### src/rtl/multiplexer_mac.sv
// Board-level sum-of-products engine: buffers N operand pairs from the switches, accumulates
// sum(A_i*B_i) one pair per cycle and shows operands or result on four seven-segment digits.
module multiplexer_mac #(
  parameter int unsigned W        = 8,
  parameter int unsigned N        = 2,
  parameter int unsigned DEBOUNCE = 250000
) (
  input  logic       CLOCK_50,
  input  logic [3:0] KEY,
  input  logic [9:0] SW,
  output logic [6:0] HEX0,
  output logic [6:0] HEX1,
  output logic [6:0] HEX2,
  output logic [6:0] HEX3,
  output logic [9:0] LEDR
);

  localparam int unsigned RW = 2 * W + $clog2(N);
  localparam int unsigned BN = 2 * N;
  localparam int unsigned PW = $clog2(BN);
  localparam int unsigned IW = (N > 1) ? $clog2(N) : 1;
  localparam int unsigned CW = $clog2(DEBOUNCE + 1);

  typedef enum logic [1:0] {StIdle, StMac, StDone} state_e;

  logic clk;
  logic rst_n;
  assign clk   = CLOCK_50;
  assign rst_n = KEY[0];

  // Index 0 is the load button (KEY[1]), index 1 the start button (KEY[2]).
  logic [1:0]    btn_raw;
  logic [1:0]    s1_q, s2_q, db_q, db_prev_q;
  logic [CW-1:0] cnt_q [2];
  logic [1:0]    pulse;
  logic          v1_q, v2_q;

  assign btn_raw = KEY[2:1];
  assign pulse   = db_prev_q & ~db_q;

  always_ff @(posedge clk or negedge rst_n) begin
    if (!rst_n) begin
      s1_q      <= 2'b11;
      s2_q      <= 2'b11;
      db_q      <= 2'b11;
      db_prev_q <= 2'b11;
      v1_q      <= 1'b1;
      v2_q      <= 1'b1;
      for (int k = 0; k < 2; k++) cnt_q[k] <= '0;
    end else begin
      s1_q      <= btn_raw;
      s2_q      <= s1_q;
      db_prev_q <= db_q;
      v1_q      <= KEY[3];
      v2_q      <= v1_q;
      for (int k = 0; k < 2; k++) begin
        if (s2_q[k] == db_q[k]) begin
          cnt_q[k] <= '0;
        end else if (cnt_q[k] == CW'(DEBOUNCE - 1)) begin
          db_q[k]  <= s2_q[k];
          cnt_q[k] <= '0;
        end else begin
          cnt_q[k] <= cnt_q[k] + 1'b1;
        end
      end
    end
  end

  logic          load_pulse, start_pulse;
  state_e        state_q;
  logic [W-1:0]  opbuf_q [BN];
  logic [PW-1:0] wr_ptr_q;
  logic [IW-1:0] i_q;
  logic [RW-1:0] acc_q, result_q;
  logic          done_q;
  logic [W-1:0]  mac_a, mac_b;
  logic [RW-1:0] prod;

  assign load_pulse  = pulse[0];
  assign start_pulse = pulse[1];

  always_comb begin
    mac_a = opbuf_q[PW'({i_q, 1'b0})];
    mac_b = opbuf_q[PW'({i_q, 1'b1})];
    prod  = RW'(mac_a) * RW'(mac_b);
  end

  // Start is checked first so a coincident load pulse is dropped.
  always_ff @(posedge clk or negedge rst_n) begin
    if (!rst_n) begin
      state_q  <= StIdle;
      acc_q    <= '0;
      result_q <= '0;
      done_q   <= 1'b0;
      wr_ptr_q <= '0;
      i_q      <= '0;
      for (int k = 0; k < int'(BN); k++) opbuf_q[k] <= '0;
    end else begin
      unique case (state_q)
        StIdle: begin
          if (start_pulse) begin
            state_q <= StMac;
            acc_q   <= '0;
            i_q     <= '0;
          end else if (load_pulse && SW[9]) begin
            opbuf_q[wr_ptr_q] <= SW[W-1:0];
            wr_ptr_q <= (wr_ptr_q == PW'(BN - 1)) ? '0 : wr_ptr_q + 1'b1;
            done_q   <= 1'b0;
          end
        end
        StMac: begin
          acc_q <= acc_q + prod;
          i_q   <= i_q + 1'b1;
          if (i_q == IW'(N - 1)) state_q <= StDone;
        end
        StDone: begin
          result_q <= acc_q;
          done_q   <= 1'b1;
          state_q  <= StIdle;
        end
        default: state_q <= StIdle;
      endcase
    end
  end

  function automatic logic [6:0] seg7(input logic [3:0] d);
    logic [6:0] s;
    case (d)
      4'h0: s = 7'b1000000;
      4'h1: s = 7'b1111001;
      4'h2: s = 7'b0100100;
      4'h3: s = 7'b0110000;
      4'h4: s = 7'b0011001;
      4'h5: s = 7'b0010010;
      4'h6: s = 7'b0000010;
      4'h7: s = 7'b1111000;
      4'h8: s = 7'b0000000;
      4'h9: s = 7'b0010000;
      4'hA: s = 7'b0001000;
      4'hB: s = 7'b0000011;
      4'hC: s = 7'b1000110;
      4'hD: s = 7'b0100001;
      4'hE: s = 7'b0000110;
      default: s = 7'b0001110;
    endcase
    return s;
  endfunction

  logic [PW-1:0] last_ptr, a_idx, b_idx;
  logic [31:0]   res_ext;
  logic [15:0]   disp;
  logic          overflow, busy;

  always_comb begin
    last_ptr = (wr_ptr_q == '0) ? PW'(BN - 1) : wr_ptr_q - 1'b1;
    a_idx    = last_ptr & ~PW'(1);
    b_idx    = a_idx | PW'(1);
    res_ext  = 32'(result_q);
    overflow = |res_ext[31:16];
    busy     = (state_q != StIdle);
    disp     = v2_q ? {8'(opbuf_q[a_idx]), 8'(opbuf_q[b_idx])} : res_ext[15:0];
    HEX3     = seg7(disp[15:12]);
    HEX2     = seg7(disp[11:8]);
    HEX1     = seg7(disp[7:4]);
    HEX0     = seg7(disp[3:0]);
    LEDR     = {overflow, busy, done_q, 4'b0000, 3'(wr_ptr_q)};
  end

  logic unused_sw;
  assign unused_sw = ^SW[8:W];

endmodule
### config.mk
export PLATFORM = ihp-sg13g2
export DESIGN_NAME = multiplexer_mac
export DESIGN_NICKNAME = d
export VERILOG_FILES = /design/src/rtl/multiplexer_mac.sv
export SDC_FILE = /design/constraint.sdc
export NUM_CORES = 1
export LEC_CHECK = 0
export ABC_AREA = 0
export CAP_MARGIN = 20
export CORE_ASPECT_RATIO = 0.9
export CORE_UTILIZATION = 40
export CTS_CLUSTER_SIZE = 7
export DETAILED_ROUTE_END_ITERATION = 10
export DONT_BUFFER_PORTS = 1
export PLACE_DENSITY_LB_ADDON = 0.12
export SETUP_SLACK_MARGIN = 0.3
export SYNTH_ARGS = -nofsm -noshare
export SYNTH_HDL_FRONTEND = slang
export SYNTH_SLANG_ARGS = --single-unit
### constraint.sdc
create_clock -name CLOCK_50 -period 5.5 [get_ports CLOCK_50]
set_input_delay 1.1 -clock CLOCK_50 [delete_from_list [all_inputs] [get_ports CLOCK_50]]
set_output_delay 1.1 -clock CLOCK_50 [all_outputs]
set_load 0.01 [all_outputs]
# After elaboration in Yosys (flattened, before gate mapping)
# Memories as Yosys holds them, arrays and structs flattened.
# Cells that the tools add are included.
# totals
rom_bits,448
regBits,118
output_inout_bits,38
inputBits,15
mem_count,4
elab_cells,102
# classes
n_mux,32
reduce_logical,13
multipliers,1
addsub,6
bitwise_logic,10
n_eq_ne,11
n_lt_le_gt_ge,6
# memory_table
memory,depth,width,read_ports,rd_ports_with_merged_regs,wr,line,text
(no name shown),16,7,1,0,0,128,case (d)
(no name shown),16,7,1,0,0,128,
(no name shown),16,7,1,0,0,128,
(no name shown),16,7,1,0,0,128,
# op_table
cell,count
2-to-1 mux 18 bit,4
2-to-1 mux 8 bit,9
binary-select mux 8 bit (select 2 bit),4
"adder 18 x 1 -> 18 bit, second input constant",2
"equality test 18 bit, second input constant",2
one-hot mux 17 bit (2 select lines),1
bitwise mux 32 bit,1
adder 17 x 16 -> 17 bit,1
2-to-1 mux 17 bit,1
demux 8 bit (select 2 bit),1
multiplier 8 x 8 -> 16 bit,1
2-to-1 mux 16 bit,1
">= comparator 3 bit, second input constant",5
NOT 2 -> 3 bit,5
2-to-1 mux 2 bit,4
"!= test 2 bit, second input constant",4
AND reduction 2 bit,4
AND reduction 3 bit,2
nonzero test 2 bit,3
"equality test 2 bit, second input constant",2
logical NOT 2 bit,2
one-hot mux 1 bit (2 select lines),2
one-hot mux 2 bit (2 select lines),1
"less-than comparator 3 x 1 -> 1 bit, second input constant",1
10 further kinds,16

# Logic depth before layout (Yosys ltp)
# An unclocked memory read counts as a cell.
# depth
ltp_word,8
depth_mapped,25
ltp_nobuf,17

# Least setup slack after synthesis
# No wires, ideal clock.
# synth_path
path_type,register to register
from,register i_q
to,register acc_q[16]
t_arrival_ns,2.974
n_path_buf,5
slack_ns,2.393
stages_incl_launch_ff,23
setup_ns,0.133
synth_period_minus_slack_ns,3.107
t_required_ns,5.367
cell_sequence,dfrbpq_1 buf_16 buf_16 mux2_2 buf_8 and2_1 xnor2_1 xor2_1 xnor2_1 xnor2_1 a21oi_1 or4_1 buf_4 a221oi_1 nand3_1 a221oi_1 a22oi_1 nor4_2 nor2_2 buf_8 o21ai_1 a21o_1 nand4_1
# synth_via
elab_chain_cells,7
elab_cells_between_ends,11
classes_between,add/sub (1); mul (1); mux (7); bitwise (2)
# synth_lines
element,line,text
start: declaration,73,logic [IW-1:0] i_q;
start signal: assignment,113,i_q <= i_q + 1'b1;
NOT 2 -> 3 bit (on tied branches),"83, 84",
binary-select mux 8 bit (select 2 bit) (on tied branches),"83, 84",
2-to-1 mux 8 bit (on tied branches) (2 in series),"83, 84",
multiplier 8 x 8 -> 16 bit *,85,prod = RW'(mac_a) * RW'(mac_b);
adder 17 x 16 -> 17 bit *,112,acc_q <= acc_q + prod;
one-hot mux 17 bit (2 select lines) *,99,unique case (state_q)
end signal: assignment,112,
end: declaration,74,"logic [RW-1:0] acc_q, result_q;"
# Every way passes the cells marked *; elsewhere a longest branch is shown, timed or not. The select of a mux whose other input is x is not followed.
# A chain may end at the register's enable or synchronous reset.

# Worst setup path in the final report
# Same ends and word-level chain as after synthesis.

==> metrics.csv <==
stage,metric,value,unit
route,WL Metal4,794,µm
finish,FF+latch area,5781,µm²
global_routing,vias in the first global route,9308,
setup_path,reg2reg setup slack,1110,ps
route,DRC viols,0,
logic_synthesis,"Seq/Total Area, Yosys",0.3055,
clock_network,clock latency on the worst-skew pair,370,ps
logic_synthesis,Synth top area share,0.3055,
clock_network,post-CTS resize count,0,
setup_path,arrival time worst endpoint,4620,ps
logic_synthesis,number of synthesized register bits,118,
placed_design,placed cells,1333,
setup_path,Worst path slowest cell,nand4_1,
clock_network,Max clock buf depth,3,
timing,Period minus WS final,4386,ps
logic_synthesis,Synth Cell Area,18930,µm²
logic_synthesis,synth cell count leaders,"nor2_1 (124), dfrbpq_1 (118), nand2_1 (115)",
clock_network,CTS Hold Bufs,0,
run_status,outcome,"finished, violations left",
min_path,Hold Crit Class,register to register,
finish,Fillers,2935,
setup_path,worst path cell trace,buf_1 > buf_2 > buf_1 > nor2b_2 > a221oi_1 > or4_1 > nand4_1 > or4_1 > and4_1 > a21oi_1 > nor2_2 > a221oi_1 > nand3_1 > a221oi_1 > a22oi_1 > nor4_2 > nor2_2 > buf_1 > o21ai_1 > a21o_1 > nand4_1,
run_status,failing checks,fanout limit,
job,Max Cap Viol,0,
power_and_ir_drop,pwr/cell area,122.0,nW/µm²
route,DRT iter0 DRCs,479,
logic_synthesis,Mean Syn Cell Area,13.73,µm²
setup_path,critical path class,register to register,
die,placement row count,54,
setup_path,startpoint class of the critical path,register,
finish,layout net count,1399,
die,# IOs,53,
timing,RSZ-0062 raised after global routing,no,
placed_design,hpwl dp,28.15,mm
timing,setup TNS,0,ps
logic_synthesis,"count leader, synth",nor2_1,
setup_path,"CP delay by family, top",simple AND/OR/NAND/NOR gates,
global_routing,gr ovfl total,0,
timing,count of final max-slew check failures,0,
setup_path,WP buf/inv,4,
setup_path,Setup crit end kind,register,
finish,Layout Cells excl Fill,1392,
min_path,hold path cells,0,
global_routing,antenna violations before repair,0,
route,WL Metal2,19.64,mm
finish,synthesis-to-finish area growth,4.812,%
finish,footprint of the multi-input gates,11590,µm²
finish,Antenna diodes,0,
logic_synthesis,Syn Inst Count,1378,
clock_network,post-CTS setup buffers,0,
setup_path,cells on worst reg2reg path,21,
setup_path,critical path required time,5730,ps
clock_network,CTS tree,built,
route,top layer in use,Metal4,
route,Routed Metal3 length,17.45,mm
timing,Worst Max-Slew Pin Slew,995.1,ps
setup_path,slowest cell delay on critical path,400,ps
clock_network,"Reg clk slew, reported paths",30,ps
die,area of the core,46740,µm²
logic_synthesis,ranking of synthesized cells by area,"dfrbpq_1 (31%), mux2_1 (8.6%), xnor2_1 (8.2%)",
timing,relative slew slack,0.6031,
route,vias per std cell,6.560,
setup_path,reg2reg end,acc_q[16]$_DFFE_PN0P_,
timing,final period utilization,0.7975,
timing,Clock Skews,10.40,ps
power_and_ir_drop,Pleak,1770,nW
setup_path,reg2reg start,i_q$_DFFE_PN0P_,
timing,final setup violation count,0,
die,num tapcells,0,
placed_design,port bufs,0,
logic_synthesis,top_reg_cell synth,dfrbpq_1,
power_and_ir_drop,peak supply drop,0.004206,V
logic_synthesis,cell taking the most area after synthesis,dfrbpq_1,
clock_network,Sink Count,118,
die,Die ar.,63790,µm²
setup_path,Critical Path Fanout Max,8,
route,wire per inst,27.21,µm
die,Initial Util,0.4050,
finish,share of cells above drive strength 1,0.04239,
timing,Final Hold Viols,0,
global_routing,pin count of the biggest net entering global routing,119,
global_routing,Tot GR Track Use,0.07905,
placed_design,routability-driven placement congestion ratio,0.4577,
logic_synthesis,Ys Warns,1,
clock_network,H-tree depth,5,
min_path,Hold Path End,v2_q$_DFF_PN1_,
clock_network,TritonCTS Buffers,49,
route,Vias,9132,
route,Final ANT Viol Nets,0,
clock_network,Clock Tree Root,buf_8,
route,TritonRoute pass-1 iters,5,
die,Die Y,241.4,µm
global_routing,first-pass GRT wire length,60.16,mm
timing,Achievable Freq,228.0,MHz
timing,max-fanout violation count,1,
die,die extent in x,264.3,µm
logic_synthesis,Netlist cell types,37,
route,WL final,37.88,mm
min_path,hold_sp,v1_q$_DFF_PN1_,
worst max-delay path by stage:
| stage | startpoint | end | slack (ps) | depth (start not counted) |
|---|---|---|---|---|
| after floorplan | i_q$_DFFE_PN0P_ | acc_q[16]$_DFFE_PN0P_ | 2390 | 22 |
| after global placement | i_q$_DFFE_PN0P_ | acc_q[16]$_DFFE_PN0P_ | 1210 | 22 |
| after detailed placement | i_q$_DFFE_PN0P_ | acc_q[16]$_DFFE_PN0P_ | 1110 | 21 |
| after CTS | i_q$_DFFE_PN0P_ | acc_q[16]$_DFFE_PN0P_ | 1090 | 21 |
| after global routing | i_q$_DFFE_PN0P_ | acc_q[16]$_DFFE_PN0P_ | 680 | 23 |
| final | i_q$_DFFE_PN0P_ | acc_q[16]$_DFFE_PN0P_ | 1110 | 21 |
where the power goes:
| group | switching, W | internal [W] |
|---|---|---|
| sequential | 0.00000245 | 0.00117 |
| combinational | 0.00000808 | 0.00000535 |
| clock | 0.000370 | 0.000866 |
| total | 0.000380 | 0.00204 |
kinds of logic (layout without fill, tap and decap cells):
kind of cell	after synthesis	count (layout)	synth area share
AO/OA/AOI/OAI	296	296	0.1567
multiplexers	91	91	0.08734
buffers and inverters	186	196	0.08198
XOR/XNOR	154	154	0.1181
AND/OR/NAND/NOR	532	532	0.2500
flip-flops	118	118	0.3055
other	1	5	0.0003835
sequential cells by signal, indices dropped and copies added (netlist names), 2 cells and up:
| name | count |
|---|---|
| acc_q | 17 |
| cnt_q | 36 |
| db_prev_q | 2 |
| db_q | 2 |
| opbuf_q | 32 |
| result_q | 17 |
| s1_q | 2 |
| s2_q | 2 |
| state_q | 2 |
| wr_ptr_q | 2 |
cell type report:
class,instances,share of cell area
Timing Repair Buffer,70,0.02570
Inverter,67,0.01838
Multi-Input combinational cell,1073,0.5841
Clock buffer,49,0.07583
Sequential cell,118,0.2914
Clock inverter,10,0.002744
Tie cell,5,0.001829
cells in the final DEF (no fill, tap or decap), types with 15 or more instances in the layout:
cell type	synthesis	final
inv_1	67	77
nand2b_1	22	22
mux2_1	90	90
buf_16	4	16
or2_1	18	18
and3_1	21	21
xor2_1	47	47
o21ai_1	113	113
a221oi_1	15	15
nand2_1	115	115
dfrbpq_1	118	118
nand3_1	59	59
a22oi_1	51	51
a21oi_1	88	88
nand3b_1	26	26
buf_1	90	69
buf_8	6	33
nor3_1	24	24
a21o_1	28	28
nand4_1	20	20
nor2_1	124	124
xnor2_1	107	107
nor2b_1	36	36
and2_1	34	34
metal layers:
layer | track usage | vias up
Metal5 | 0 | -
Metal2 | 0.1850 | 4198
Metal4 | 0.0005389 | 0
Metal3 | 0.1349 | 143
Metal1 | - | 4791
metrics by stage:
stage	hold WS, ps	util	total power, W	area (µm²)	worst slack (ps)
6_report	190.2	0.4245	0.002420	19840	1114
5_1_grt	194.8	0.4245	0.002484	19840	680.6
4_1_cts	191.5	0.4245	0.002437	19840	1091
3_5_place_dp	184.2	0.3911	0.001191	18280	1111
3_3_place_gp	185.3	0.3911	0.001191	18280	1214
2_1_floorplan	183.6	-	0.001190	18960	2393
No activity file was read; power rests on OpenSTA's default activity.
